$ cat config.mk
export PLATFORM = asap7
export DESIGN_NAME = keypad_scanner
export DESIGN_NICKNAME = d
export VERILOG_FILES = /design/src/rtl/keypad_scanner_pkg.sv /design/src/rtl/keypad_scanner_evt_fifo.sv /design/src/rtl/keypad_scanner.sv
export SDC_FILE = /design/constraint.sdc
export NUM_CORES = 1
export LEC_CHECK = 0
export ABC_AREA = 1
export BUFFER_PORTS_ARGS = -buffer_cell BUFx2_ASAP7_75t_R
export CAP_MARGIN = 25
export CORE_MARGIN = 1
export CORE_UTILIZATION = 40
export CORNER = WC
export CTS_CLUSTER_SIZE = 14
export DETAILED_ROUTE_END_ITERATION = 12
export PLACE_DENSITY = 0.6
export SLEW_MARGIN = 30
export SYNTH_ARGS = -nofsm -noshare
export SYNTH_HDL_FRONTEND = slang
export SYNTH_SLANG_ARGS = --single-unit
$ cat constraint.sdc
# times in ps, capacitances in fF
create_clock -name clk -period 780 [get_ports clk]
set_input_delay 39 -clock clk [delete_from_list [all_inputs] [get_ports clk]]
set_output_delay 39 -clock clk [all_outputs]
set_load 1 [all_outputs]
$ cat src/rtl/keypad_scanner_pkg.sv
// Shared definitions for the keypad scanner: parameter defaults, event record
// width and the key-index <-> bus-bit mapping also used by the CPU key logic.
package keypad_scanner_pkg;

    localparam int DEF_COLS      = 4;
    localparam int DEF_ROWS      = 4;
    localparam int DEF_SCAN_DIV  = 1;
    localparam int DEF_DEBOUNCE  = 1;
    localparam int DEF_EVT_DEPTH = 4;

    // Key index k for column c and row r of a keypad with the given row count.
    function automatic int key_index(input int c, input int r, input int rows);
        return c * rows + r;
    endfunction

    // Bus bit that carries key k on a bitmap of the given key count (MSB = key 0).
    function automatic int key_bit(input int k, input int keys);
        return keys - 1 - k;
    endfunction

    // Width of the key-code field in an event record.
    function automatic int evt_code_width(input int rows, input int cols);
        return $clog2(rows * cols);
    endfunction

endpackage

$ cat src/rtl/keypad_scanner_evt_fifo.sv
// First-word-fall-through event queue between the scanner emitter and the CPU.
// The head entry is presented as soon as it is written and is held until
// the consumer accepts it; a push and pop may coincide even when full.
module keypad_evt_fifo
    import keypad_scanner_pkg::*;
#(
    parameter int DEPTH = DEF_EVT_DEPTH,
    parameter int WIDTH = 5
)
(
    input  logic             clk,
    input  logic             reset_n,
    input  logic             push,
    input  logic [WIDTH-1:0] push_data,
    output logic             full,
    output logic             out_valid,
    input  logic             out_ready,
    output logic [WIDTH-1:0] out_data
);

    localparam int AW   = $clog2(DEPTH);
    localparam int CNTW = AW + 1;

    logic [WIDTH-1:0] mem [DEPTH];
    logic [AW-1:0]    wr_ptr;
    logic [AW-1:0]    rd_ptr;
    logic [CNTW-1:0]  count;
    logic             do_push;
    logic             do_pop;

    assign full      = (count == CNTW'(DEPTH));
    assign out_valid = (count != '0);
    assign do_pop    = out_valid && out_ready;
    assign do_push   = push && (!full || do_pop);
    assign out_data  = out_valid ? mem[rd_ptr] : '0;

    // Storage array; contents need no reset because the count gates visibility.
    always_ff @(posedge clk) begin
        if (do_push) begin
            mem[wr_ptr] <= push_data;
        end
    end

    // Pointer and occupancy bookkeeping; reset discards anything queued.
    always_ff @(posedge clk) begin
        if (!reset_n) begin
            wr_ptr <= '0;
            rd_ptr <= '0;
            count  <= '0;
        end else begin
            if (do_push) begin
                wr_ptr <= wr_ptr + AW'(1);
            end
            if (do_pop) begin
                rd_ptr <= rd_ptr + AW'(1);
            end
            case ({do_push, do_pop})
                2'b10:   count <= count + CNTW'(1);
                2'b01:   count <= count - CNTW'(1);
                default: count <= count;
            endcase
        end
    end

endmodule

$ cat src/rtl/keypad_scanner.sv
// Matrix keypad scanner: strobes one column at a time, samples the active-low
// rows, debounces whole frames, publishes a stable bitmap and queues
// press/release events for the CPU.
module keypad_scanner
    import keypad_scanner_pkg::*;
#(
    parameter int COLS      = DEF_COLS,
    parameter int ROWS      = DEF_ROWS,
    parameter int SCAN_DIV  = DEF_SCAN_DIV,
    parameter int DEBOUNCE  = DEF_DEBOUNCE,
    parameter int EVT_DEPTH = DEF_EVT_DEPTH
)
(
    input  logic                           clk,
    input  logic                           reset_n,
    output logic [COLS-1:0]                column,
    input  logic [ROWS-1:0]                row,
    output logic [ROWS*COLS-1:0]           value,
    output logic                           evt_valid,
    input  logic                           evt_ready,
    output logic [$clog2(ROWS*COLS)-1:0]   evt_code,
    output logic                           evt_pressed
);

    localparam int N  = ROWS * COLS;
    localparam int KW = evt_code_width(ROWS, COLS);
    localparam int CW = $clog2(COLS);
    localparam int DW = (SCAN_DIV > 1) ? $clog2(SCAN_DIV) : 1;
    localparam int SW = $clog2(DEBOUNCE + 1);

    // Internal bitmaps are indexed by key number (bit k = key k).
    logic [DW-1:0]  dwell;
    logic [CW-1:0]  col_idx;
    logic [N-1:0]   raw_frame;
    logic [N-1:0]   frame_now;
    logic [N-1:0]   prev_frame;
    logic [N-1:0]   value_k;
    logic [N-1:0]   pending;
    logic [SW-1:0]  streak;
    logic [SW-1:0]  streak_next;
    logic           last_dwell;
    logic           frame_end;
    logic           commit;
    logic           push;
    logic           fifo_full;
    logic [KW-1:0]  pick_idx;
    logic [KW:0]    fifo_out;

    assign last_dwell = (dwell == DW'(SCAN_DIV - 1));
    assign frame_end  = last_dwell && (col_idx == CW'(COLS - 1));

    // Drive the one-hot strobe; column index c appears on bit COLS-1-c.
    always_comb begin
        column = '0;
        for (int c = 0; c < COLS; c++) begin
            if (col_idx == CW'(c)) begin
                column[COLS-1-c] = 1'b1;
            end
        end
    end

    // Frame as it stands including the column being sampled on this edge.
    always_comb begin
        frame_now = raw_frame;
        for (int c = 0; c < COLS; c++) begin
            for (int r = 0; r < ROWS; r++) begin
                if (col_idx == CW'(c)) begin
                    frame_now[key_index(c, r, ROWS)] = ~row[ROWS-1-r];
                end
            end
        end
    end

    // Column dwell timer and column advance; rows are captured at dwell end.
    always_ff @(posedge clk) begin
        if (!reset_n) begin
            dwell     <= '0;
            col_idx   <= '0;
            raw_frame <= '0;
        end else if (last_dwell) begin
            dwell     <= '0;
            raw_frame <= frame_now;
            col_idx   <= (col_idx == CW'(COLS - 1)) ? '0 : col_idx + CW'(1);
        end else begin
            dwell <= dwell + DW'(1);
        end
    end

    // Stability streak for the frame completing now, saturating at DEBOUNCE.
    always_comb begin
        if (frame_now == prev_frame) begin
            streak_next = (streak == SW'(DEBOUNCE)) ? streak : streak + SW'(1);
        end else begin
            streak_next = SW'(1);
        end
    end

    // A stable, changed frame commits only once earlier events are all queued.
    assign commit = frame_end && (streak_next >= SW'(DEBOUNCE)) &&
                    (frame_now != value_k) && (pending == '0);

    // Frame-end debounce state and committed key bitmap.
    always_ff @(posedge clk) begin
        if (!reset_n) begin
            prev_frame <= '0;
            streak     <= '0;
            value_k    <= '0;
        end else if (frame_end) begin
            prev_frame <= frame_now;
            streak     <= streak_next;
            if (commit) begin
                value_k <= frame_now;
            end
        end
    end

    // Lowest changed key still waiting to be turned into an event.
    always_comb begin
        pick_idx = '0;
        for (int k = N - 1; k >= 0; k--) begin
            if (pending[k]) begin
                pick_idx = KW'(k);
            end
        end
    end

    assign push = (pending != '0) && !fifo_full;

    // Changed-key set: loaded on commit, drained one key per accepted push.
    always_ff @(posedge clk) begin
        if (!reset_n) begin
            pending <= '0;
        end else if (commit) begin
            pending <= value_k ^ frame_now;
        end else if (push) begin
            pending[pick_idx] <= 1'b0;
        end
    end

    keypad_evt_fifo #(
        .DEPTH (EVT_DEPTH),
        .WIDTH (KW + 1)
    ) u_fifo (
        .clk       (clk),
        .reset_n   (reset_n),
        .push      (push),
        .push_data ({pick_idx, value_k[pick_idx]}),
        .full      (fifo_full),
        .out_valid (evt_valid),
        .out_ready (evt_ready),
        .out_data  (fifo_out)
    );

    assign evt_code    = fifo_out[KW:1];
    assign evt_pressed = fifo_out[0];

    // Publish the bitmap with key k on bus bit N-1-k.
    always_comb begin
        value = '0;
        for (int k = 0; k < N; k++) begin
            value[key_bit(k, N)] = value_k[k];
        end
    end

endmodule

* Yosys cells after proc, flatten, opt, wreduce, memory -nomap -nowiden *
Memory sizes are Yosys's and may differ from the RTL's. A register that Yosys moved wholly into a read port is not among the register bits.
Index checks and enable logic that the tools add are counted.
W data, S select, Z words.

storage, ports and cells
  input port bits = 7
  register bits after elaboration = 75
  output and inout port bits = 26
  memories = 1
  bits in writable memories = 20

operators by class
  magnitude comparators = 3
  add/sub/neg operators = 7
  reductions and logical operators = 18
  multiplexer cells = 51
  bitwise gates (word level) = 8
  equal/unequal tests = 8

memory list
  name        depth  bits a word  rd ports  clocked after Yosys merged registers in  write ports  RTL line                       text
  u_fifo.mem  4      5            1         1                                        1            keypad_scanner_evt_fifo.sv:24  logic [WIDTH-1:0] mem [DEPTH];

operator list
  operator               number
  $mux W4                16
  $mux W16               2
  $mux W1                26
  $and A16 B16 Y16       1
  $eq A16 B16 Y1         1
  $logic_not A16 Y1      1
  $ne A16 B16 Y1         1
  $not A16 Y16           1
  $reduce_bool A16 Y1    1
  $xor A16 B16 Y16       1
  $logic_and A1 B1 Y1    8
  $add A2 B1 Y2 const B  3
  $eq A2 B2 Y1 const B   3
  $mux W2                3
  $pmux W3 S2            1
  $lt A4 B5 Y1 const B   1
  $mux W5                1
  $not A1 Y1             5
  $bmux W1 S4            1
  $demux W1 S4           1
  $eq A2 B1 Y1 const B   2
  $ge A4 B1 Y1 const B   1
  $reduce_and A2 Y1      2
  $reduce_bool A2 Y1     2
  other kinds (9)        10

* Logic depth before layout (Yosys ltp) *
Gate-level depths: netlist of the first run.

  depth in word-level cells = 24
  gate-level depth with buffers = 15
  depth with buffers taken out = 14

* Hierarchy *
From an unflattened synthesis of the first run, not the netlist that was laid out.

second synthesis, totals
  cells, all modules = 531
  area total of the unflattened synthesis = 66.514 um^2

by module, submodules not included
  module           sequential area each (um^2)  area an instance (um^2)  cells an instance  instances
  keypad_scanner   14.872                       46.350                   383                1
  keypad_evt_fifo  8.456                        20.164                   148                1

* Worst setup path before layout of the first run *
OpenSTA, ideal clock, no wires.

  path kind = reg2reg
  start point = register col_idx[0]
  end point = register pending[2]
  arrival = 570.9 ps
  slack = 179.2 ps
  cell stages (with the launch flop) = 13
  required time = 750.1 ps
  cells stage by stage = DFFHQNx1 > INVx2 > NAND2x2 > NOR2x1 > AO21x1 > XOR2x2 > OR4x1 > OR2x2 > OAI21x1 > NAND2x1 > AND2x2 > AO21x1 > AOI21x1

between the ends
  word-level cells in the longest chain between the ends = 9
  elaborated cells between the ends (all ways) = 31

ends and longest elaborated chain
  what                                                   RTL line               text
  from (decl)                                            keypad_scanner.sv:33   logic [CW-1:0] col_idx;
  from (signal assigned)                                 keypad_scanner.sv:83   col_idx <= (col_idx == CW'(COLS - 1)) ? '0 : col_idx + CW'(1);
  $eq A2 B1 Y1, or another cell as far along             keypad_scanner.sv:67   if (col_idx == CW'(c)) begin
  $mux W1                                                keypad_scanner.sv:67
  $eq A16 B16 Y1                                         keypad_scanner.sv:91   if (frame_now == prev_frame) begin
  $mux W1                                                keypad_scanner.sv:91
  $ge A1 B1 Y1                                           keypad_scanner.sv:99   assign commit = frame_end && (streak_next >= SW'(DEBOUNCE)) &&
  $logic_and A1 B1 Y1 (2 in series)                      keypad_scanner.sv:99
  $logic_and A1 B1 Y1                                    keypad_scanner.sv:100  (frame_now != value_k) && (pending == '0);
  $mux W16 / $reduce_bool A2 Y1 (equally long branches)  -
  to (signal assigned)                                   keypad_scanner.sv:134  pending <= value_k ^ frame_now;
  to (decl)                                              keypad_scanner.sv:38   logic [N-1:0] pending;

Several ways; a longest one is shown, not always the timed one.
A chain may end at the register's enable or synchronous reset.

* Worst setup path in the final report of the first run *
  start point = register col_idx[1]
  end point = register value_k[4]

between the ends
  word-level cells in the longest chain between the ends = 9
  elaborated cells between the ends (all ways) = 29

ends and longest elaborated chain
  what                                        RTL line               text
  $eq A2 B1 Y1, or another cell as far along  keypad_scanner.sv:67
  $mux W1                                     keypad_scanner.sv:67
  $eq A16 B16 Y1                              keypad_scanner.sv:91
  $mux W1                                     keypad_scanner.sv:91
  $ge A1 B1 Y1                                keypad_scanner.sv:99
  $logic_and A1 B1 Y1 (2 in series)           keypad_scanner.sv:99
  $logic_and A1 B1 Y1                         keypad_scanner.sv:100
  $reduce_and A2 Y1 (no line)                 -
  to (signal assigned)                        keypad_scanner.sv:112  value_k <= frame_now;
  to (decl)                                   keypad_scanner.sv:37   logic [N-1:0] value_k;

Several ways; a longest one is shown, not always the timed one.

==> impl_metrics.env, run 1 <==
export IMPL_synth_compound_area_share_pct=32.1
export IMPL_fin_tns_setup_ps=0
export IMPL_synth_ff_latch_count=80
export IMPL_hold_buffers=0
export IMPL_wire_per_inst_microns=1.91
export IMPL_comb_power_share_pct=26.0
export IMPL_route_detailed_drc=0
export IMPL_hold_path_class="input pin to flop"
export IMPL_h_tree_depth=3
export IMPL_cts_setup_buffers=0
export IMPL_p_leak_nw=886
export IMPL_ys_dominant_reg_cell="DFFHQNx1"
export IMPL_tightest_slew_ps=191
export IMPL_layout_setup_ws_ps=128
export IMPL_grt_pass1_wl_microns=2010
export IMPL_drtPass1Iterations=2
export IMPL_r2r_start="col_idx[1]$_SDFFE_PN0N_"
export IMPL_ys_warn_count=1
export IMPL_p_int_w=0.000189
export IMPL_n_antenna_cell=0
export IMPL_start_util_pct=41.1
export IMPL_pin_count=33
export IMPL_clkTransAtPathRegs_ps=41
export IMPL_r2r_end="value_k[4]$_SDFFE_PN0P_"
export IMPL_ant_nets=0
export IMPL_drt_wl_total_microns=1240
export IMPL_cp_required_ps=850
export IMPL_holdCritStartpoint="reset_n"
export IMPL_grt_pass1_vias=4175
export IMPL_worstPathArrival_ps=723
export IMPL_status="complete, no violations"
export IMPL_synth_xor_area_share_pct=3.96
export IMPL_max_freq_ghz=1.53
export IMPL_finalHoldViolCount=0
export IMPL_clock_skew_ps=7.70
export IMPL_rsz0062_at_grt="false"
export IMPL_setup_violations=0
export IMPL_p_total_w=0.000268
export IMPL_fin_area_sq_um=70.6
export IMPL_root_buffer="BUFx4"
export IMPL_num_vias=4389
export IMPL_synth_top_cells_by_area="DFFHQNx1 (36%), AOI21x1 (13%), AO21x1 (11%), NOR2x1 (6.1%), OAI21x1 (4.7%)"
export IMPL_synth_area_leader_cell="DFFHQNx1"
export IMPL_grt_start_max_net_pins=29
export IMPL_register_area_sq_um=23.3
export IMPL_ir_drop_mv=1.25
export IMPL_cts_tree="built"
export IMPL_yosysMostFrequentCell="AO21x1"
export IMPL_port_buffers=32
export IMPL_synth_area_sq_um=64.8
export IMPL_synth_top_area_share_pct=36.0
export IMPL_r2r_cells=11
export IMPL_dieArea_sq_um=217
export IMPL_synth_adder_area_share_pct=0
export IMPL_critPathLaunchType="flop"
export IMPL_insertion_delay_ps=95
export IMPL_grtUsageTotal_pct=7.41
export IMPL_worstHoldPathCells=2
export IMPL_multiInputGateArea_sq_um=36.6
export IMPL_place_area_sq_um=68.4
export IMPL_cts_made_buffers=9
export IMPL_synthDistinctLibCells=25
export IMPL_ys_seq_area_share_pct=36.0
export IMPL_sw_frac_of_total_pct=29.2
export IMPL_area_growth_syn_to_layout_pct=8.96
export IMPL_synth_comb_area_leader="compound AO/OA/AOI/OAI gates"
export IMPL_drt_iter0_drc=56
export IMPL_coreArea_sq_um=158
export IMPL_synth_area_per_cell_sq_um=0.123
export IMPL_min_to="col_idx[0]$_SDFFE_PN0N_"
export IMPL_powerDensity_nw_per_um2=3800
export IMPL_crit_fanout=28
export IMPL_synthSimpleGateAreaFrac_pct=20.4
export IMPL_synthTopCellsByCount="AO21x1 (84), DFFHQNx1 (80), AOI21x1 (71), INVx1 (65), NOR2x1 (45)"
export IMPL_rows=46
export IMPL_crit_type="flop to flop"
export IMPL_power_share_sequential_pct=46.5
export IMPL_layout_nets=560
export IMPL_grt_ovfl_total=0
export IMPL_fill_cells=824
export IMPL_cts_sinks=80
export IMPL_place_gp_congestion=0.536
export IMPL_dpl_hpwl_microns=958
export IMPL_drv_slew=0
export IMPL_maxCapViolations=0
export IMPL_synth_nets=535
export IMPL_vias_per_cell=6.76
export IMPL_cts_buffer_depth=2
export IMPL_end_kind="flop"
export IMPL_die_width_microns=14.7
export IMPL_p_clk_share_pct=27.6
export IMPL_post_cts_resized=0
export IMPL_p_switching_w=0.0000782
export IMPL_post_place_ws_ps=133
export IMPL_period_share_pct=83.6
export IMPL_r2r_slack_ps=128
export IMPL_synthArstFlopShare_pct=0
export IMPL_die_h_microns=14.7
export IMPL_maxSlewHeadroom_pct=40.3
export IMPL_final_min_clock_period_ps=652
export IMPL_postSynthCellCount=528
export IMPL_layout_drive_gt1_share_pct=22.1
==> layer usage <==
| metal | GRT usage, % | wire [microns] |
|---|---|---|
| M7 | 0 | 0 |
| M6 | 0 | 0 |
| M5 | 1.95 | 26 |
| M4 | 1.89 | 62 |
| M3 | 14.5 | 605 |
| M2 | 17.7 | 548 |
==> cells by family after synthesis <==
family,count (synthesis)
compound gates,200
buf+inv,92
other cells,1
xor+xnor,16
simple gates,139
flops,80
==> final cells by class <==
type                            instances  area share [%]
Timing Repair Buffer                   37            3.82
Tap cell                               92            3.80
Inverter                               69            4.40
Clock buffer                           13            2.79
Multi-Input combinational cell        355            51.8
Tie cell                                1          0.0620
Sequential cell                        80            33.1
Clock inverter                          2           0.248
==> layout by cell type, fill, tap and decap left out <==
cell type,instances
XOR2x2,16
AOI21x1,71
TIELOx1,1
INVx3,1
NAND3x1,10
OA22x2,1
INVx5,1
INVx2,6
OA21x2,12
INVx1,63
AOI221x1,1
AO21x1,84
NAND2x1,30
NAND2x2,4
OR3x1,4
AND4x1,3
BUFx4,9
BUFx24,1
OA211x2,5
AND3x1,14
NOR2x1,45
BUFx10,3
OR4x1,2
OAI21x1,26
BUFx2,37
AND2x2,25
OR2x2,2
DFFHQNx1,80
==> state kept, by name (all words and copies together), names as in the netlist, named ones only <==
register	flops
u_fifo.mem	20
pending	16
raw_frame	16
value_k	16
u_fifo.count	3
col_idx	2
u_fifo.rd_ptr	2
u_fifo.wr_ptr	2
dwell	1
==> power groups by stage <==
stage               Combinational [W]  Clock [W]  Sequential, W
floorplan                   0.0000618          0       0.000127
global placement            0.0000690          0       0.000128
detailed placement          0.0000697          0       0.000129
CTS                         0.0000699  0.0000746       0.000124
global route                0.0000735  0.0000775       0.000125
finish                      0.0000695  0.0000739       0.000124
==> per-stage QoR <==
step,instances,util [%],hold WS [ps]
2_1_floorplan,528,-,65.9
3_3_place_gp,634,43.4,77.9
3_5_place_dp,634,43.4,78.6
4_1_cts,649,44.8,7.99
5_1_grt,649,44.8,4.64
6_report,649,44.8,8.64
==> worst max-delay path by stage <==
stage / startpoint / to / cells past startpoint
final: col_idx[1]$_SDFFE_PN0N_ / value_k[4]$_SDFFE_PN0P_ / 11
after global routing: col_idx[1]$_SDFFE_PN0N_ / value_k[10]$_SDFFE_PN0P_ / 11
after CTS: col_idx[1]$_SDFFE_PN0N_ / value_k[4]$_SDFFE_PN0P_ / 11
after global placement: col_idx[0]$_SDFFE_PN0N_ / value_k[10]$_SDFFE_PN0P_ / 11
after floorplan: col_idx[0]$_SDFFE_PN0N_ / pending[2]$_SDFFE_PN0P_ / 12
after detailed placement: col_idx[1]$_SDFFE_PN0N_ / value_k[13]$_SDFFE_PN0P_ / 11
==> critical path: stages, from the launching register on <==
cell      delay (ps)
DFFHQNx1         125
INVx2             39
NAND2x2           46
NOR2x1            26
AO21x1            48
XOR2x2            50
OR4x1             59
OR2x2             37
OAI21x1           35
INVx2             80
AO21x1            59
AOI21x1           19
Power figures use the tool's default switching activity.
==> run 2, diff against run 1 <==
--- a/config.mk
+++ b/config.mk
@@ -13,7 +13,7 @@
 export CORNER = WC
 export CTS_CLUSTER_SIZE = 14
 export DETAILED_ROUTE_END_ITERATION = 12
-export PLACE_DENSITY = 0.6
+export PLACE_DENSITY = 0.62
 export SLEW_MARGIN = 30
 export SYNTH_ARGS = -nofsm -noshare
 export SYNTH_HDL_FRONTEND = slang
==> constraint.sdc (replaced) <==
# times in ps, capacitances in fF
create_clock -name clk -period 570 [get_ports clk]
set_input_delay 28.5 -clock clk [delete_from_list [all_inputs] [get_ports clk]]
set_output_delay 28.5 -clock clk [all_outputs]
set_load 1 [all_outputs]
==> impl_metrics.env, run 2 (synthesized netlist as in run 1, its figures left out) <==
export IMPL_grt_pass1_vias=4469
export IMPL_rsz0062_at_grt="true"
export IMPL_grt_pass1_wl_microns=2160
export IMPL_largest_register_ffs=20
export IMPL_place_area_sq_um=72.0
export IMPL_grt_start_max_net_pins=31
export IMPL_layout_nets=624
export IMPL_p_leak_nw=1020
export IMPL_drt_iter0_drc=139
export IMPL_vias_per_cell=6.57
export IMPL_crit_fanout=7
export IMPL_min_to="raw_frame[13]$_SDFFE_PN0N_"
export IMPL_cts_sinks=80
export IMPL_die_h_microns=14.7
export IMPL_tightest_slew_ps=178
export IMPL_dieArea_sq_um=217
export IMPL_p_switching_w=0.000110
export IMPL_cts_tree="built"
export IMPL_p_int_w=0.000269
export IMPL_cts_made_buffers=9
export IMPL_r2r_slack_ps=-20
export IMPL_maxSlewHeadroom_pct=44.5
export IMPL_pin_count=33
export IMPL_end_kind="flop"
export IMPL_final_common_cell="BUFx2"
export IMPL_status="finished with violations"
export IMPL_drtPass1Iterations=2
export IMPL_die_width_microns=14.7
export IMPL_sw_frac_of_total_pct=28.8
export IMPL_max_freq_ghz=1.70
export IMPL_place_gp_congestion=0.549
export IMPL_top_register="u_fifo.mem"
export IMPL_area_growth_syn_to_layout_pct=17.9
export IMPL_crit_type="flop to flop"
export IMPL_finalHoldViolCount=0
export IMPL_powerDensity_nw_per_um2=4970
export IMPL_num_vias=4690
export IMPL_violations="setup timing"
export IMPL_r2r_start="col_idx[0]$_SDFFE_PN0N_"
export IMPL_p_clk_share_pct=27.3
export IMPL_maxCapViolations=0
export IMPL_layout_drive_gt1_share_pct=30.7
export IMPL_layout_setup_ws_ps=-19.8
export IMPL_coreArea_sq_um=158
export IMPL_start_util_pct=41.1
export IMPL_ant_nets=0
export IMPL_h_tree_depth=3
export IMPL_route_detailed_drc=0
export IMPL_worstPathArrival_ps=664
export IMPL_cts_buffer_depth=2
export IMPL_final_min_clock_period_ps=590
export IMPL_comb_power_share_pct=27.9
export IMPL_n_antenna_cell=0
export IMPL_fin_area_sq_um=76.4
export IMPL_critPathLaunchType="flop"
export IMPL_setup_violations=31
export IMPL_r2r_cells=13
export IMPL_insertion_delay_ps=95
export IMPL_finalCoreUtilization_pct=48.5
export IMPL_holdCritStartpoint="row[2]"
export IMPL_post_place_ws_ps=-21.3
export IMPL_dpl_hpwl_microns=1030
export IMPL_r2r_end="value_k[1]$_SDFFE_PN0P_"
export IMPL_power_share_sequential_pct=44.7
export IMPL_drv_slew=0
export IMPL_final_cell_mix="BUFx2 (84), AO21x1 (83), DFFHQNx1 (80), AOI21x1 (71), INVx1 (62)"
export IMPL_drt_wl_total_microns=1330
export IMPL_ir_drop_mv=1.56
export IMPL_rows=46
export IMPL_root_buffer="BUFx4"
export IMPL_hold_path_class="input pin to flop"
export IMPL_grtUsageTotal_pct=7.92
export IMPL_worstHoldPathCells=5
export IMPL_grt_ovfl_total=0
export IMPL_cp_required_ps=644
export IMPL_port_buffers=32
export IMPL_clock_skew_ps=6.73
export IMPL_clkTransAtPathRegs_ps=38
export IMPL_period_share_pct=103
export IMPL_wire_per_inst_microns=1.86
## run 2: metal layers
| layer | global-route usage [%] | wire [microns] |
|---|---|---|
| M4 | 2.32 | 85 |
| M3 | 16.3 | 673 |
| M7 | 0 | 0 |
| M2 | 17.8 | 538 |
| M6 | 0 | 0 |
| M5 | 1.93 | 30 |
## run 2: worst max path at each step
stage / slack [ps] / startpoint / end / cells after the start
floorplan: -30 / col_idx[0]$_SDFFE_PN0N_ / pending[2]$_SDFFE_PN0P_ / 12
global placement: -12 / col_idx[0]$_SDFFE_PN0N_ / pending[7]$_SDFFE_PN0P_ / 12
detailed placement: -21 / col_idx[0]$_SDFFE_PN0N_ / pending[15]$_SDFFE_PN0P_ / 12
CTS: -17 / col_idx[1]$_SDFFE_PN0N_ / pending[15]$_SDFFE_PN0P_ / 12
global route: -43 / col_idx[1]$_SDFFE_PN0N_ / pending[15]$_SDFFE_PN0P_ / 12
finish: -20 / col_idx[0]$_SDFFE_PN0N_ / value_k[1]$_SDFFE_PN0P_ / 13
## run 2: final cells by class
cell class,count,area (sq um)
fillers,869,81.2
clock inverters,1,0.117
inverters,69,3.13
well taps,92,2.68
clock buffers,15,2.16
multi-input cells,356,36.9
flip-flops and latches,80,23.3
repair buffers,100,8.06
tie cells,1,0.0437
## run 2: what timing repair did
| action | CTS | global route |
|---|---|---|
| endpoints found under the hold margin | 3 | 0 |
| pin swaps | 11 | 9 |
| setup buffers | 15 | 1 |
| resized for setup | 19 | 4 |
| hold buffers | 1 | 0 |
| endpoints found under the setup margin | 26 | 33 |
| gates cloned | 2 | 0 |
## run 2: power by group through the flow
stage / logic (W) / clock network, W / registers, W
2_1_floorplan: 0.0000845 / 0 / 0.000173
3_3_place_gp: 0.000102 / 0 / 0.000175
3_5_place_dp: 0.000104 / 0 / 0.000175
4_1_cts: 0.000106 / 0.000104 / 0.000170
5_1_grt: 0.000112 / 0.000108 / 0.000171
6_report: 0.000106 / 0.000104 / 0.000170
## run 2: worst max-delay path, cell delays in order, from the launching register on
cell	delay [ps]
DFFHQNx1	98
BUFx3	46
NAND2x2	33
INVx3	24
NOR2x1	17
AO21x1	31
XOR2x2	45
OR4x1	55
OR2x2	37
OAI21x1	41
BUFx2	45
BUFx6f	31
OA21x2	33
OA21x2	31
## run 2: per-stage QoR
| step | setup TNS (ps) | hold WS, ps | total power [W] | std cells |
|---|---|---|---|---|
| final | -333 | 18.5 | 0.000380 | 714 |
| after global routing | -1044 | 19.2 | 0.000391 | 714 |
| after CTS | -198 | 13.7 | 0.000381 | 714 |
| after detailed placement | -316 | 78.6 | 0.000279 | 680 |
| after global placement | -179 | 78.6 | 0.000277 | 680 |
| after floorplan | -602 | 55.4 | 0.000258 | 528 |
==> run 3, diff against run 2 <==
--- a/config.mk
+++ b/config.mk
@@ -8,12 +8,14 @@
 export ABC_AREA = 1
 export BUFFER_PORTS_ARGS = -buffer_cell BUFx2_ASAP7_75t_R
 export CAP_MARGIN = 25
+export CELL_PAD_IN_SITES_DETAIL_PLACEMENT = 2
+export CELL_PAD_IN_SITES_GLOBAL_PLACEMENT = 2
 export CORE_MARGIN = 1
-export CORE_UTILIZATION = 40
+export CORE_UTILIZATION = 36
 export CORNER = WC
 export CTS_CLUSTER_SIZE = 14
 export DETAILED_ROUTE_END_ITERATION = 12
-export PLACE_DENSITY = 0.62
+export PLACE_DENSITY = 0.79
 export SLEW_MARGIN = 30
 export SYNTH_ARGS = -nofsm -noshare
 export SYNTH_HDL_FRONTEND = slang
==> impl_metrics.env, run 3 (synthesized netlist as in run 1, its figures left out) <==
export IMPL_crit_type="flop to flop"
export IMPL_coreArea_sq_um=176
export IMPL_finalHoldViolCount=0
export IMPL_grtUsageTotal_pct=7.93
export IMPL_comb_power_share_pct=29.4
export IMPL_tightest_slew_ps=177
export IMPL_cp_cell_sequence="BUFx3 > NAND2x2 > NOR2x1 > AO21x1 > XOR2x2 > OR4x1 > OR2x2 > OAI21x1 > NAND2x2 > AND2x2 > AO21x1 > AOI21x1"
export IMPL_place_gp_congestion=0.545
export IMPL_layout_setup_ws_ps=-23.0
export IMPL_setup_violations=29
export IMPL_wl_m2_microns=622
export IMPL_p_int_w=0.000253
export IMPL_clkTransAtPathRegs_ps=36
export IMPL_cts_buffer_depth=2
export IMPL_max_stage_delay_ps=94
export IMPL_crit_fanout=8
export IMPL_grt_ovfl_total=0
export IMPL_layout_drive_gt1_share_pct=30.4
export IMPL_crit_family="simple AND/OR/NAND/NOR gates"
export IMPL_dieArea_sq_um=238
export IMPL_cts_tree="built"
export IMPL_end_kind="flop"
export IMPL_fin_tns_setup_ps=-450
export IMPL_cts_sinks=80
export IMPL_route_detailed_drc=0
export IMPL_max_freq_ghz=1.69
export IMPL_rows=49
export IMPL_post_place_ws_ps=-22.6
export IMPL_final_min_clock_period_ps=593
export IMPL_insertion_delay_ps=94
export IMPL_clock_skew_ps=6.40
export IMPL_final_cell_mix="BUFx2 (91), AO21x1 (83), DFFHQNx1 (80), AOI21x1 (71), INVx1 (63)"
export IMPL_num_vias=4665
export IMPL_p_clk_share_pct=23.8
export IMPL_fill_cells=1128
export IMPL_p_total_w=0.000364
export IMPL_ant_nets=0
export IMPL_port_buffers=32
export IMPL_slowest_stage="DFFHQNx1"
export IMPL_critPathLaunchType="flop"
export IMPL_ir_drop_mv=1.33
export IMPL_cp_required_ps=639
export IMPL_h_tree_depth=3
export IMPL_crit_buf_inv=1
export IMPL_rsz0062_at_grt="true"
export IMPL_grt_pass1_vias=4949
export IMPL_start_util_pct=36.7
export IMPL_status="finished with violations"
export IMPL_largest_register_ffs=20
export IMPL_die_h_microns=15.4
export IMPL_worstPathArrival_ps=662
export IMPL_dpl_hpwl_microns=1210
export IMPL_grt_pass1_wl_microns=2450
export IMPL_hold_path_class="input pin to flop"
export IMPL_vias_per_cell=6.49
export IMPL_powerDensity_nw_per_um2=4810
export IMPL_pin_count=33
export IMPL_wl_m3_microns=798
export IMPL_n_antenna_cell=0
export IMPL_p_switching_w=0.000110
export IMPL_cts_made_buffers=9
export IMPL_die_width_microns=15.4
export IMPL_layout_nets=625
export IMPL_drv_slew=0
export IMPL_power_share_sequential_pct=46.8
export IMPL_wl_m4_microns=58
export IMPL_maxCapViolations=0
export IMPL_drt_iter0_drc=72
export IMPL_drtPass1Iterations=4
export IMPL_wire_per_inst_microns=2.09
export IMPL_p_leak_nw=994
export IMPL_area_growth_syn_to_layout_pct=16.8
export IMPL_top_register="u_fifo.mem"
export IMPL_grt_start_max_net_pins=31
export IMPL_maxSlewHeadroom_pct=44.8
export IMPL_root_buffer="BUFx4"
export IMPL_final_common_cell="BUFx2"
export IMPL_drt_wl_total_microns=1510
export IMPL_period_share_pct=104
export IMPL_violations="setup timing"
export IMPL_sw_frac_of_total_pct=30.2
run 3: metal layers:
metal	part of all wire (%)	up-vias	GRT usage [%]
M3	53	117	17.5
M2	41	2599	16.8
M4	3.9	32	2.12
M5	1.7	0	1.69
M1	-	1917	-
M6	0	0	0
M7	0	-	0
run 3: area by class of cell:
type / instances / area [sq um] / share of cell area [%]
tap: 98 / 2.86 / 3.78
timing repair buffer: 102 / 7.96 / 10.5
inverter: 69 / 3.11 / 4.10
clock buffer: 13 / 1.60 / 2.12
tie: 1 / 0.0437 / 0.0578
sequential: 80 / 23.3 / 30.8
clock inverter: 1 / 0.102 / 0.135
multi-input combinational: 355 / 36.7 / 48.4
run 3: through the flow:
stage | instances | area (sq um) | hold WS (ps) | utilization (%)
finish | 719 | 75.7 | 26.3 | 42.9
global route | 719 | 75.7 | 18.9 | 42.9
CTS | 719 | 75.7 | 23.3 | 42.9
detailed placement | 691 | 72.6 | 78.9 | 41.2
global placement | 691 | 72.6 | 78.6 | 41.2
floorplan | 528 | 64.9 | 55.4 | -
run 3: worst register-to-register path: cells and delay by family, from the launching register on:
family                 cells  stage delay (ps)
AND/OR/NAND/NOR            6              241
buffers and inverters      1               45
flip-flops                 1               94
XOR/XNOR                   1               47
AO/OA/AOI/OAI              4              142
run 3: repair_timing:
item / 4_1_cts / 5_1_grt
gates cloned: 0 / 0
gates resized for setup: 7 / 3
setup endpoints to repair: 32 / 32
hold buffers: 1 / 0
pin swaps: 11 / 3
setup buffers: 13 / 2
endpoints found under the hold margin: 4 / 0
run 3: power groups by stage:
stage                     logic (W)  registers [W]  clock network, W
final                      0.000107       0.000170         0.0000867
after floorplan           0.0000845       0.000173                 0
after CTS                  0.000108       0.000171         0.0000875
after detailed placement   0.000106       0.000176                 0
after global placement     0.000103       0.000175                 0
after global routing       0.000113       0.000172         0.0000920
run 3: worst paths after layout:
check	from	end	slack, ps	cells past startpoint
hold / removal	evt_ready	u_fifo.rd_ptr[0]$_SDFFE_PN0P_	26	4
setup reg to reg	col_idx[0]$_SDFFE_PN0N_	pending[14]$_SDFFE_PN0P_	-23	12
setup / recovery	col_idx[0]$_SDFFE_PN0N_	pending[14]$_SDFFE_PN0P_	-23	12
hold reg to reg	value_k[10]$_SDFFE_PN0P_	value_k[10]$_SDFFE_PN0P_	78	1
